**src/rtl/noc_pkg.sv**
```systemverilog
// noc_pkg: shared flit layout and FSM state definitions for the NoC
// writer/reader pair. Bit offsets are counted down from the flit MSB so they
// hold for any flit width; flit_t describes the default 8-bit, 16-node,
// 2-VC build (which leaves no payload bits).
package noc_pkg;

  // Default build geometry
  localparam int NOC_WIDTH  = 8;
  localparam int NOC_N      = 16;
  localparam int NOC_NUM_VC = 2;
  localparam int NOC_ADDR_W = $clog2(NOC_N);
  localparam int NOC_VC_W   = $clog2(NOC_NUM_VC);

  // Control bit offsets measured from the flit MSB
  localparam int FLIT_VALID_OFS = 0;
  localparam int FLIT_HEAD_OFS  = 1;
  localparam int FLIT_TAIL_OFS  = 2;
  localparam int FLIT_HDR_BITS  = 3;

  // Flit layout for the default build, MSB first
  typedef struct packed {
    logic                  valid;
    logic                  head;
    logic                  tail;
    logic [NOC_VC_W-1:0]   vc;
    logic [NOC_ADDR_W-1:0] dest;
  } flit_t;

  // Packet framing state of the writer
  typedef enum logic [0:0] {
    S_IDLE = 1'b0,
    S_PKT  = 1'b1
  } state_t;

endpackage

```
**src/rtl/noc_writer_credit_counter.sv**
```systemverilog
// credit_counter: downstream buffer credits for one virtual channel.
// Starts full, counts down on a send and up on a returned credit. A send and
// a credit in the same cycle cancel. A credit returned while already full is
// ignored (saturating) and flagged by an assertion.
module credit_counter #(
  parameter int DEPTH = 8,
  parameter int CW    = $clog2(DEPTH + 1)
) (
  input  logic clk_i,
  input  logic rst_ni,
  input  logic inc_i,
  input  logic dec_i,
  output logic nz_o
);

  localparam logic [CW-1:0] DEPTH_C = CW'(DEPTH);

  logic [CW-1:0] cnt_q;
  logic [CW-1:0] cnt_d;

  // Next credit value: cancel, saturating increment, or decrement
  always_comb begin
    cnt_d = cnt_q;
    if (inc_i && dec_i) begin
      cnt_d = cnt_q;
    end else if (inc_i) begin
      if (cnt_q != DEPTH_C) begin
        cnt_d = cnt_q + CW'(1);
      end else begin
        cnt_d = cnt_q;
      end
    end else if (dec_i) begin
      cnt_d = cnt_q - CW'(1);
    end else begin
      cnt_d = cnt_q;
    end
  end

  // Credit register, full after reset
  always_ff @(posedge clk_i or negedge rst_ni) begin
    if (!rst_ni) begin
      cnt_q <= DEPTH_C;
    end else begin
      cnt_q <= cnt_d;
    end
  end

  assign nz_o = (cnt_q != {CW{1'b0}});

  credit_overflow_a : assert property (@(posedge clk_i) disable iff (!rst_ni)
    !(inc_i && !dec_i && (cnt_q == DEPTH_C)))
    else $error("credit_counter: credit returned while counter already full");

  credit_underflow_a : assert property (@(posedge clk_i) disable iff (!rst_ni)
    !(dec_i && !inc_i && (cnt_q == {CW{1'b0}})))
    else $error("credit_counter: send issued with no credit");

endmodule

```
**src/rtl/noc_writer.sv**
```systemverilog
// noc_writer: drains a show-ahead flit FIFO into a NoC router input port
// under per-VC credit flow control. A packet's VC is latched at the head and
// forced onto every following flit up to the tail. Output flit is registered;
// FIFO pop is combinational. Orphan (non-head, valid) flits in idle are
// dropped with a one-cycle o_err pulse; invalid flits are silently dropped.
// Optional feature macro: NOC_WRITER_STATS_EN (flit / packet counters).
module noc_writer
  import noc_pkg::*;
#(
  parameter int WIDTH            = 8,
  parameter int N                = 16,
  parameter int NUM_VC           = 2,
  parameter int DEPTH_PER_VC     = 8,
  parameter int ADDRESS_WIDTH    = $clog2(N),
  parameter int VC_ADDRESS_WIDTH = $clog2(NUM_VC)
) (
  input  logic              clk,
  input  logic              rst,
  input  logic [WIDTH-1:0]  i_data_in,
  input  logic              i_empty_in,
  output logic              i_read_en,
  output logic [WIDTH-1:0]  o_flit_out,
  input  logic [NUM_VC-1:0] o_credits_in,
  output logic              o_err,
  output logic [31:0]       o_flit_count,
  output logic [31:0]       o_pkt_count
);

  localparam int VALID_BIT = WIDTH - 1 - FLIT_VALID_OFS;
  localparam int HEAD_BIT  = WIDTH - 1 - FLIT_HEAD_OFS;
  localparam int TAIL_BIT  = WIDTH - 1 - FLIT_TAIL_OFS;
  localparam int VC_MSB    = WIDTH - 1 - FLIT_HDR_BITS;
  // dest field plus payload: everything below the VC field
  localparam int REST_W    = ADDRESS_WIDTH + (WIDTH - FLIT_HDR_BITS - VC_ADDRESS_WIDTH - ADDRESS_WIDTH);

  state_t                      state_q;
  state_t                      state_d;
  logic [VC_ADDRESS_WIDTH-1:0] vc_q;
  logic [VC_ADDRESS_WIDTH-1:0] vc_d;
  logic [WIDTH-1:0]            flit_q;
  logic [WIDTH-1:0]            flit_d;
  logic                        err_q;
  logic                        err_d;

  logic                        in_valid_s;
  logic                        in_head_s;
  logic                        in_tail_s;
  logic [VC_ADDRESS_WIDTH-1:0] in_vc_s;
  logic [VC_ADDRESS_WIDTH-1:0] sel_vc_s;
  logic                        credit_ok_s;
  logic                        send_s;
  logic                        pop_s;
  logic [NUM_VC-1:0]           credit_nz_s;
  logic [NUM_VC-1:0]           credit_dec_s;

  assign in_valid_s = i_data_in[VALID_BIT];
  assign in_head_s  = i_data_in[HEAD_BIT];
  assign in_tail_s  = i_data_in[TAIL_BIT];
  assign in_vc_s    = i_data_in[VC_MSB -: VC_ADDRESS_WIDTH];

  for (genvar v = 0; v < NUM_VC; v++) begin : g_vc
    credit_counter #(
      .DEPTH (DEPTH_PER_VC)
    ) u_cnt (
      .clk_i  (clk),
      .rst_ni (rst),
      .inc_i  (o_credits_in[v]),
      .dec_i  (credit_dec_s[v]),
      .nz_o   (credit_nz_s[v])
    );
  end

  // Send/drop decision, next FSM state and next output flit
  always_comb begin
    state_d      = state_q;
    vc_d         = vc_q;
    flit_d       = {WIDTH{1'b0}};
    err_d        = 1'b0;
    send_s       = 1'b0;
    pop_s        = 1'b0;
    sel_vc_s     = (state_q == S_PKT) ? vc_q : in_vc_s;
    credit_ok_s  = credit_nz_s[sel_vc_s];
    if (i_empty_in) begin
      pop_s = 1'b0;
    end else if (!in_valid_s) begin
      // bubble: drop quietly
      pop_s = 1'b1;
    end else begin
      case (state_q)
        S_IDLE: begin
          if (!in_head_s) begin
            pop_s = 1'b1;
            err_d = 1'b1;
          end else if (credit_ok_s) begin
            pop_s  = 1'b1;
            send_s = 1'b1;
            flit_d = i_data_in;
            if (!in_tail_s) begin
              state_d = S_PKT;
              vc_d    = in_vc_s;
            end else begin
              state_d = S_IDLE;
            end
          end else begin
            pop_s = 1'b0;
          end
        end
        S_PKT: begin
          // a stray head here is carried as a body flit
          if (credit_ok_s) begin
            pop_s  = 1'b1;
            send_s = 1'b1;
            flit_d = {i_data_in[WIDTH-1:VC_MSB+1], vc_q, i_data_in[REST_W-1:0]};
            if (in_tail_s) begin
              state_d = S_IDLE;
            end else begin
              state_d = S_PKT;
            end
          end else begin
            pop_s = 1'b0;
          end
        end
        default: begin
          state_d = S_IDLE;
        end
      endcase
    end
  end

  // One-hot credit consumption on the VC being sent
  always_comb begin
    credit_dec_s = {NUM_VC{1'b0}};
    if (send_s) begin
      credit_dec_s[sel_vc_s] = 1'b1;
    end else begin
      credit_dec_s = {NUM_VC{1'b0}};
    end
  end

  assign i_read_en = rst & pop_s;

  // FSM, latched VC, registered flit and error pulse
  always_ff @(posedge clk or negedge rst) begin
    if (!rst) begin
      state_q <= S_IDLE;
      vc_q    <= {VC_ADDRESS_WIDTH{1'b0}};
      flit_q  <= {WIDTH{1'b0}};
      err_q   <= 1'b0;
    end else begin
      state_q <= state_d;
      vc_q    <= vc_d;
      flit_q  <= flit_d;
      err_q   <= err_d;
    end
  end

  assign o_flit_out = flit_q;
  assign o_err      = err_q;

`ifdef NOC_WRITER_STATS_EN
  logic [31:0] flit_cnt_q;
  logic [31:0] pkt_cnt_q;

  // Wrapping counts of sent flits and sent tails
  always_ff @(posedge clk or negedge rst) begin
    if (!rst) begin
      flit_cnt_q <= 32'd0;
      pkt_cnt_q  <= 32'd0;
    end else begin
      if (send_s) begin
        flit_cnt_q <= flit_cnt_q + 32'd1;
      end
      if (send_s && in_tail_s) begin
        pkt_cnt_q <= pkt_cnt_q + 32'd1;
      end
    end
  end

  assign o_flit_count = flit_cnt_q;
  assign o_pkt_count  = pkt_cnt_q;
`else
  assign o_flit_count = 32'd0;
  assign o_pkt_count  = 32'd0;
`endif

endmodule

```
**config.mk**
```make
export PLATFORM = asap7
export DESIGN_NAME = noc_writer
export DESIGN_NICKNAME = d
export VERILOG_FILES = /design/src/rtl/noc_pkg.sv /design/src/rtl/noc_writer_credit_counter.sv /design/src/rtl/noc_writer.sv
export SDC_FILE = /design/constraint.sdc
export NUM_CORES = 1
export LEC_CHECK = 0
export BUFFER_PORTS_ARGS = -buffer_cell BUFx4_ASAP7_75t_R
export CAP_MARGIN = 10
export CORE_ASPECT_RATIO = 1.75
export CORE_MARGIN = 0.5
export CORE_UTILIZATION = 51
export CORNER = BC
export DETAILED_ROUTE_END_ITERATION = 10
export PLACE_DENSITY = 0.91
export RECOVER_POWER = 100
export SYNTH_ARGS = -nofsm -noshare
export SYNTH_HDL_FRONTEND = slang
export SYNTH_SLANG_ARGS = --single-unit
```
**constraint.sdc**
```tcl
# times in ps, capacitances in fF
create_clock -name clk -period 300 [get_ports clk]
set_input_delay 30 -clock clk [delete_from_list [all_inputs] [get_ports clk]]
set_output_delay 30 -clock clk [all_outputs]
set_load 1 [all_outputs]
```
# == Word level (Yosys, flattened, before mapping) ==
# Cells that the tools add are included.
# classes
add_sub_neg,4
order_cmp,2
n_eq_ne,4
n_mux,36
n_bitwise,6
reduce_logical,11
# ops
cell,n
2-to-1 mux 8 bit,5
2-to-1 mux 4 bit,6
2-to-1 mux 1 bit,19
one-hot mux 8 bit (2 select lines),1
"adder 4 x 1 -> 4 bit, second input constant",2
"inequality test 4 bit, second input constant",2
nonzero test 4 bit,2
"subtractor 4 x 1 -> 4 bit, second input constant",2
one-hot mux 1 bit (2 select lines),3
AND reduction 3 bit,2
AND reduction 6 bit,1
inverter 1 bit,5
"inequality test 2 x 1 -> 1 bit, second input constant",2
nonzero test 2 bit,2
logical AND 1 bit,3
"< comparator 1 x 2 -> 1 bit, second input constant",1
2-to-1 mux 2 bit,1
AND reduction 2 bit,1
AND 1 bit,1
demux 1 bit (select 1 bit),1
"greater-or-equal comparator 1 bit, second input constant",1
# word_totals
ff_bits,19
wordCells,69

# == Longest topological paths before layout ==
# Gate-level depths: netlist (run 1).
# logic_depth
ltp_word,12
depth_mapped,7
ltp_nobuf,6

# == By module ==
# Synthesis (run 1) repeated with hierarchy kept, for this count alone.
# hier_totals
cells_unflattened,183
area_unflattened_um2,21.520
# by_module_without_submodules
module,n_inst,cells_per_inst,area_each_um2,seq_area_each_um2
noc_writer,1,123,13.209,4.170
credit_counter,2,30,4.155,1.516

# == Worst setup path after synthesis (run 1) ==
# OpenSTA, ideal clock, no wires.
# synth_timing
path_type,register to register
start,reg g_vc[0].u_cnt.cnt_q[1]
end,reg state_q
setup_time_ps,14.7
t_arrival_ps,169.0
path_slack_ps,116.4
stages_incl_launch_ff,6
n_path_buf,0
path_cell_list,DFFASRHQNx1 > AND4x1 > OA211x2 > AOI21x1 > AND3x2 > OA22x2
# synth_via
elab_chain_cells,6
word_cells_on_any_way,7
cone_classes,mux: 6; reduce/logical: 1
# synth_rtl
element,line,text
from (decl),noc_writer_credit_counter.sv:18,logic [CW-1:0] cnt_q;
from (signal assigned),noc_writer_credit_counter.sv:44,cnt_q <= cnt_d;
nonzero test 4 bit *,noc_writer_credit_counter.sv:48,assign nz_o = (cnt_q != {CW{1'b0}});
2-to-1 mux 1 bit (implied by the code) * (2 in a row),noc_writer.sv:82,credit_ok_s = credit_nz_s[sel_vc_s];
2-to-1 mux 1 bit,noc_writer.sv:94,end else if (credit_ok_s) begin
2-to-1 mux 1 bit,noc_writer.sv:91,if (!in_head_s) begin
one-hot mux 1 bit (2 select lines) *,noc_writer.sv:89,case (state_q)
to (signal assigned),noc_writer.sv:150,state_q <= state_d;
to (decl),noc_writer.sv:36,state_t state_q;
# Every way passes the cells marked *; elsewhere a longest branch is shown, timed or not. The select of a mux whose other input is x is not followed.
# A chain may end at the register's enable or synchronous reset.

# == Worst setup path after layout (run 1) ==
# layout_timing
start,reg state_q
end,out i_read_en
# layout_via
elab_chain_cells,9
word_cells_on_any_way,10
cone_classes,mux: 8; bitwise: 2
# layout_rtl
element,line,text
2-to-1 mux 1 bit,noc_writer.sv:81,sel_vc_s = (state_q == S_PKT) ? vc_q : in_vc_s;
2-to-1 mux 1 bit (implied by the code) (2 in a row),noc_writer.sv:82,
2-to-1 mux 1 bit,"noc_writer.sv:94, noc_writer.sv:110",
2-to-1 mux 1 bit,noc_writer.sv:91,
one-hot mux 1 bit (2 select lines) *,noc_writer.sv:89,
2-to-1 mux 1 bit *,noc_writer.sv:85,end else if (!in_valid_s) begin
2-to-1 mux 1 bit *,noc_writer.sv:83,if (i_empty_in) begin
AND 1 bit *,noc_writer.sv:140,assign i_read_en = rst & pop_s;
to (decl),noc_writer.sv:21,"output logic i_read_en,"
# Marked as above.

==> results of run 1 <==
## cell type report
| type | count | area share, % |
|---|---|---|
| multi-input cells | 78 | 35.13 |
| clock inverters | 1 | 0.3432 |
| tie cells | 83 | 14.24 |
| inverters | 28 | 4.863 |
| clock buffers | 3 | 0.8581 |
| repair buffers | 23 | 8.982 |
| flip-flops and latches | 19 | 28.26 |
| well taps | 64 | 7.323 |
## worst max path at each step
stage	endpoint	slack [ps]
2_1_floorplan	state_q	116
4_1_cts	i_read_en	36
3_3_place_gp	i_read_en	83
3_5_place_dp	i_read_en	80
6_report	i_read_en	34
5_1_grt	i_read_en	28
## through the flow
step	util (%)	area [um^2]	power, mW
2_1_floorplan	-	25.98	0.3931
3_3_place_gp	58.56	25.14	0.4040
3_5_place_dp	58.56	25.14	0.4080
4_1_cts	59.44	25.52	0.4556
5_1_grt	59.38	25.49	0.4723
6_report	59.38	25.49	0.4568
## state kept, by name, summed over array words and instances (netlist names)
signal / cells
g_vc.u_cnt.cnt_q: 8
o_flit_out: 8
o_err: 1
state_q: 1
vc_q: 1
## cells in the final DEF (no fill, tap or decap), types with 4 or more instances in the layout
| cell type | instances |
|---|---|
| XNOR2x2 | 4 |
| BUFx2 | 5 |
| AND3x1 | 11 |
| AND4x1 | 5 |
| NOR2x1 | 4 |
| INVx1 | 27 |
| TIELOx1 | 64 |
| BUFx4 | 21 |
| DFFASRHQNx1 | 19 |
| OA21x2 | 6 |
| AO21x1 | 6 |
| OA211x2 | 4 |
| TIEHIx1 | 19 |
| AND2x2 | 5 |
## cell families (layout without fill, tap and decap cells)
| group | count (synthesis) | count (layout) | share of synthesized area (%) |
|---|---|---|---|
| other | 2 | 83 | 0.3899 |
| xor gates and xnor gates | 4 | 4 | 2.859 |
| adders and majority gates | 2 | 2 | 1.819 |
| AOI/OAI and AO/OA | 31 | 31 | 17.54 |
| buffers and inverters | 94 | 55 | 27.62 |
| and+or+nand+nor | 41 | 41 | 17.67 |
| DFF | 19 | 19 | 32.10 |
## metal layers
metal / GRT usage, % / vias to the layer above / part of all wire [%]
M6: 0 / 0 / 0
M3: 16.26 / 142 / 53
M2: 13.17 / 767 / 28
M5: 4.070 / 0 / 6.0
M7: 0 / - / 0
M1: - / 573 / -
M4: 1.483 / 32 / 13
## report_power, final
| part | internal (mW) | switching, mW | leakage, nW |
|---|---|---|---|
| Sequential | 0.120 | 0.0506 | 2.07 |
| Combinational | 0.115 | 0.122 | 8.13 |
| Clock | 0.0159 | 0.0331 | 0.196 |
| Total | 0.251 | 0.206 | 10.4 |
## worst max-delay path: cells and delay by family, from the launching register on
kind                   cells  cell delay (ps)
buffers and inverters      1               18
AOI/OAI and AO/OA          3               81
and+or+nand+nor            1               23
DFF                        1               74
## repair_timing
action	4_1_cts	5_1_grt
endpoints found under the setup margin	0	0
setup buffers	0	0
hold buffers	1	0
endpoints found under the hold margin	17	0
==> reports/metrics.cfg, run 1 <==
[detailed_routing]
detail_route.wirelength.m2_um=99
drtPass1Iterations=2
wl_m3_um=185
wl_final_um=351
antenna_left=0
route.vias.total=1514
routedWlPerCell_um=1.174
dr.first_iter.drc_count=6
routed_via_density=5.064
detailroute.wirelength.m4_um=44
remaining_drc_errors=0

[worst_hold_path]
hold_path_class=input pin to flop
min_to=o_flit_out[3]
hold_path.startpoint=i_data_in[3]
whs_path_depth=2

[timing]
post-route-worst-setup-slack_ps=34.32
worst_hold_slack_ps=5.545
fin_worst_skew_ps=4.053
fin_tns_setup_ps=0
slew_headroom_pct=77.22
final_report_max_slew_violation_count=0
finalHoldViolCount=0
final_period_minus_worst_setup_slack_ps=265.7
report.final.setup_viol=0
post-route-period-util_pct=88.56
actual_transition_at_the_worst_max_transition_pin_ps=72.91
grt_setup_unrepaired=no
fmaxAchievable_mhz=3764

[clock_tree]
ctsHtreeMaxLevel=1
cts_inserted_buffers=3
post_cts_resized=0
tritoncts_clock_tree=done
clkTransAtPathRegs_ps=29
cts_sinks=19
clk-insertion-delay-late_ps=36
clk_path_buf_depth=2
clock_tree.root_cell=BUFx2

[power_and_ir_drop]
worst_ir_drop_on_vdd_uv=6130
leakagePower_nw=10.40
power-per-cell-area_mw_per_mm2=17930

[finish]
multiInputGateArea_um2=8.952
final_cells=299
nNetsFinal=251
final-seq-area_um2=7.203
nFillCells=241
n_antenna_cell=0
final_layout_size_suffix_gt1_share_pct=22.55
area_growth_syn_to_layout_pct=13.58

[synthesis]
synth.largest_area_cell=DFFASRHQNx1
yosysMostFrequentCell=BUFx2
yosys.area.top_type_share_pct=32.10
yosysUniqueCellTypes=34
area_of_the_mapped_netlist_um2=22.44
async_set_or_reset_flop_fraction_in_the_synthesized_netlist_pct=100.0
synth_sequential_area_ratio_pct=32.10
synth_top_flop_cell=DFFASRHQNx1
ys_ff_latch=19
synthesis.instances=193
yosys_warnings=1
mean_instance_size_in_the_synthesized_netlist_um2=0.1163
post_synth_most_frequent_cells=64 x BUFx2, 27 x INVx1, 19 x DFFASRHQNx1, 11 x AND3x1
cells_taking_the_most_area_after_synthesis=DFFASRHQNx1 32%, BUFx2 21%, INVx1 5.3%

[floorplan]
num_rows=32
die-area_um2=58.79
chipWidth_um=6.014
start_util_pct=52.28
area_inside_the_core_boundary_um2=42.92
fp.dieH_um=9.775
pin_count=87

[outcome]
outcome=complete, no violations

[placed_design]
placement.io_buffers=22
gp_routability_congestion=0.5235
hpwl_um=289.3
detailedPlace.worstSlack_ps=79.78
placedCellCount=294

[grt]
grt_usage_pct=7.290
overflow=0
first_global_vias=1412
grt_max_degree=21
grt_first_pass_wirelength_um=552

[worst_setup_path]
rr_endpoint=g_vc[1].u_cnt.cnt_q[1]
critical_path.startpoint=state_q
reg2reg_from=state_q
critical_path.startpoint_type=flop
rrSetupSlack_ps=90
master_of_the_slowest_instance_on_the_critical_path=DFFASRHQNx1
crit_path_max_incr_delay_ps=74
worstPathCellList=NAND2x2 > OAI21x1 > AOI21x1 > OA211x2 > BUFx4
worstRegToRegCells=5
worst-endpoint-required_ps=270
worstSetupEndpointType=output port
critical_path_peak_fanout=10
critical_path_class=flop to output port
cp_arrival_ps=236

[job]
maxCapViolations=0

Power figures use the tool's default switching activity.
==> inputs of run 2 (changes only) <==
--- a/config.mk
+++ b/config.mk
@@ -12,6 +12,7 @@
 export CORE_UTILIZATION = 51
 export CORNER = BC
 export DETAILED_ROUTE_END_ITERATION = 10
+export HOLD_SLACK_MARGIN = 10.0
 export PLACE_DENSITY = 0.91
 export RECOVER_POWER = 100
 export SYNTH_ARGS = -nofsm -noshare
==> run 2 against run 1 <==
Register-to-register slack about the same. Sequential power barely moved. Via count rose by 3.0%. Critical endpoint unchanged. Global-route usage grew 0.33 points. Sequential cell count unchanged. Power up 0.45%. Sequential share of layout area down 0.59 points. First-iteration DRC count increased by 130%. Die area unchanged. Largest cell class unchanged. Clock power is essentially flat.
==> reports/metrics.cfg, run 2 (synthesis results as in run 1) <==
[outcome]
outcome=complete, no violations

[power_and_ir_drop]
power_switching_mw=0.2064
leakagePower_nw=10.73
worst_ir_drop_on_vdd_uv=6134
power.share.combinational_pct=52.1
p_int_mw=0.2525
pwr-share-clk_pct=10.7
power-per-cell-area_mw_per_mm2=17630
p_seq_share_pct=37.2
power.share.switching_pct=44.98

[floorplan]
num_rows=32
chipWidth_um=6.014
die-area_um2=58.79
area_inside_the_core_boundary_um2=42.92
fp.dieH_um=9.775
start_util_pct=52.28
pin_count=87

[worst_setup_path]
worstPathCellList=NAND2x2 > OAI21x1 > AOI21x1 > OA211x2 > BUFx4
critical_path.top_delay_family=compound AO/OA/AOI/OAI gates
critical_path_peak_fanout=10
rrSetupSlack_ps=91
worstRegToRegCells=5
cp_num_buf_inv=1
critical_path.startpoint_type=flop
worst-endpoint-required_ps=270
reg2reg_from=state_q
worstSetupEndpointType=output port
master_of_the_slowest_instance_on_the_critical_path=DFFASRHQNx1
cp_arrival_ps=235
critical_path_class=flop to output port
crit_path_max_incr_delay_ps=74
rr_endpoint=g_vc[1].u_cnt.cnt_q[1]

[detailed_routing]
routedWlPerCell_um=1.193
drtPass1Iterations=2
wl_m3_um=191
remaining_drc_errors=0
routed_via_density=5.095
wl_final_um=365
dr.first_iter.drc_count=14
route.vias.total=1559
detailroute.wirelength.m4_um=46
antenna_left=0
detail_route.wirelength.m2_um=104

[clock_tree]
clk-insertion-delay-late_ps=35
cts_sinks=19
clock_tree.root_cell=BUFx2
ctsHtreeMaxLevel=1
cts_inserted_buffers=3
post-cts-setup-buffers=0
clk_path_buf_depth=2
clkTransAtPathRegs_ps=28
tritoncts_clock_tree=done

[timing]
actual_transition_at_the_worst_max_transition_pin_ps=72.94
fin_worst_skew_ps=3.455
fin_tns_setup_ps=0
slew_headroom_pct=77.21
final_period_minus_worst_setup_slack_ps=265.0
finalHoldViolCount=0
post-route-period-util_pct=88.32
report.final.setup_viol=0
grt_setup_unrepaired=no
final_report_max_slew_violation_count=0
fmaxAchievable_mhz=3774

[finish]
final_cells=306
final_layout_size_suffix_gt1_share_pct=24.79
area_growth_syn_to_layout_pct=15.98
most-common-layout-cells=64 x TIELOx1, 27 x INVx1, 22 x BUFx4
n_antenna_cell=0
layout.core_utilization_pct=60.63
final_common_cell=TIELOx1
nNetsFinal=258

[grt]
overflow=0
grt_max_degree=18
first_global_vias=1449
grt_usage_pct=7.617
grt_first_pass_wirelength_um=575

[job]
maxCapViolations=0

[worst_hold_path]
hold_path_class=input pin to asynchronous set/reset pin

[placed_design]
hpwl_um=289.3
placement.io_buffers=22
gp_routability_congestion=0.5235
placedCellCount=294

==> run 2: worst reg2reg max path, delay by kind of cell (launching register included) <==
kind            cells  stage delay, ps
compound gates      2              56
simple gates        1              29
buf+inv             1              14
xor+xnor            1              24
flops               1              74
==> run 2: final cells by class <==
class	count	area, um^2
flip-flops and latches	19	7.203
repair buffers	30	2.829
tie cells	83	3.630
well taps	64	1.866
inverters	28	1.239
clock inverters	1	0.08748
multi-input cells	78	8.952
fillers	241	16.90
clock buffers	3	0.2187
==> run 2: power by group through the flow <==
stage | Sequential, mW | Combinational, mW | Clock [mW]
after floorplan | 0.159 | 0.234 | 0
after global placement | 0.172 | 0.232 | 0
after detailed placement | 0.173 | 0.235 | 0
after CTS | 0.171 | 0.238 | 0.0492
after global routing | 0.174 | 0.249 | 0.0517
final | 0.171 | 0.239 | 0.0491
==> run 2: per-layer routing <==
metal | share of wire [%] | global-route usage, % | vias up
M4 | 13 | 1.408 | 32
M7 | 0 | 0 | -
M5 | 6.3 | 4.211 | 0
M6 | 0 | 0 | 0
M2 | 28 | 14.23 | 792
M3 | 52 | 16.78 | 148
M1 | - | - | 587
==> run 2: worst max-delay path by stage <==
stage | start | end | slack (ps) | cells after the start
final | state_q | i_read_en | 35 | 5
after global routing | state_q | i_read_en | 28 | 5
after CTS | state_q | i_read_en | 36 | 5
after detailed placement | state_q | i_read_en | 80 | 5
after global placement | state_q | i_read_en | 83 | 5
after floorplan | g_vc[0].u_cnt.cnt_q[1] | state_q | 116 | 5
==> run 2: timing repair <==
action / 4_1_cts / 5_1_grt
hold buffers: 8 / 0
endpoints found under the hold margin: 24 / 0
gates resized for setup: 0 / 0
==> run 2: per-stage QoR <==
step / setup slack (ps) / total power [mW] / instance area (um^2) / hold slack [ps]
detailed placement: 79.78 / 0.4080 / 25.14 / 38.86
finish: 35.03 / 0.4589 / 26.03 / 11.43
global placement: 83.37 / 0.4040 / 25.14 / 39.17
floorplan: 116.4 / 0.3931 / 25.98 / 4.208
CTS: 36.46 / 0.4577 / 26.03 / 11.51
global route: 27.99 / 0.4747 / 26.03 / 11.07
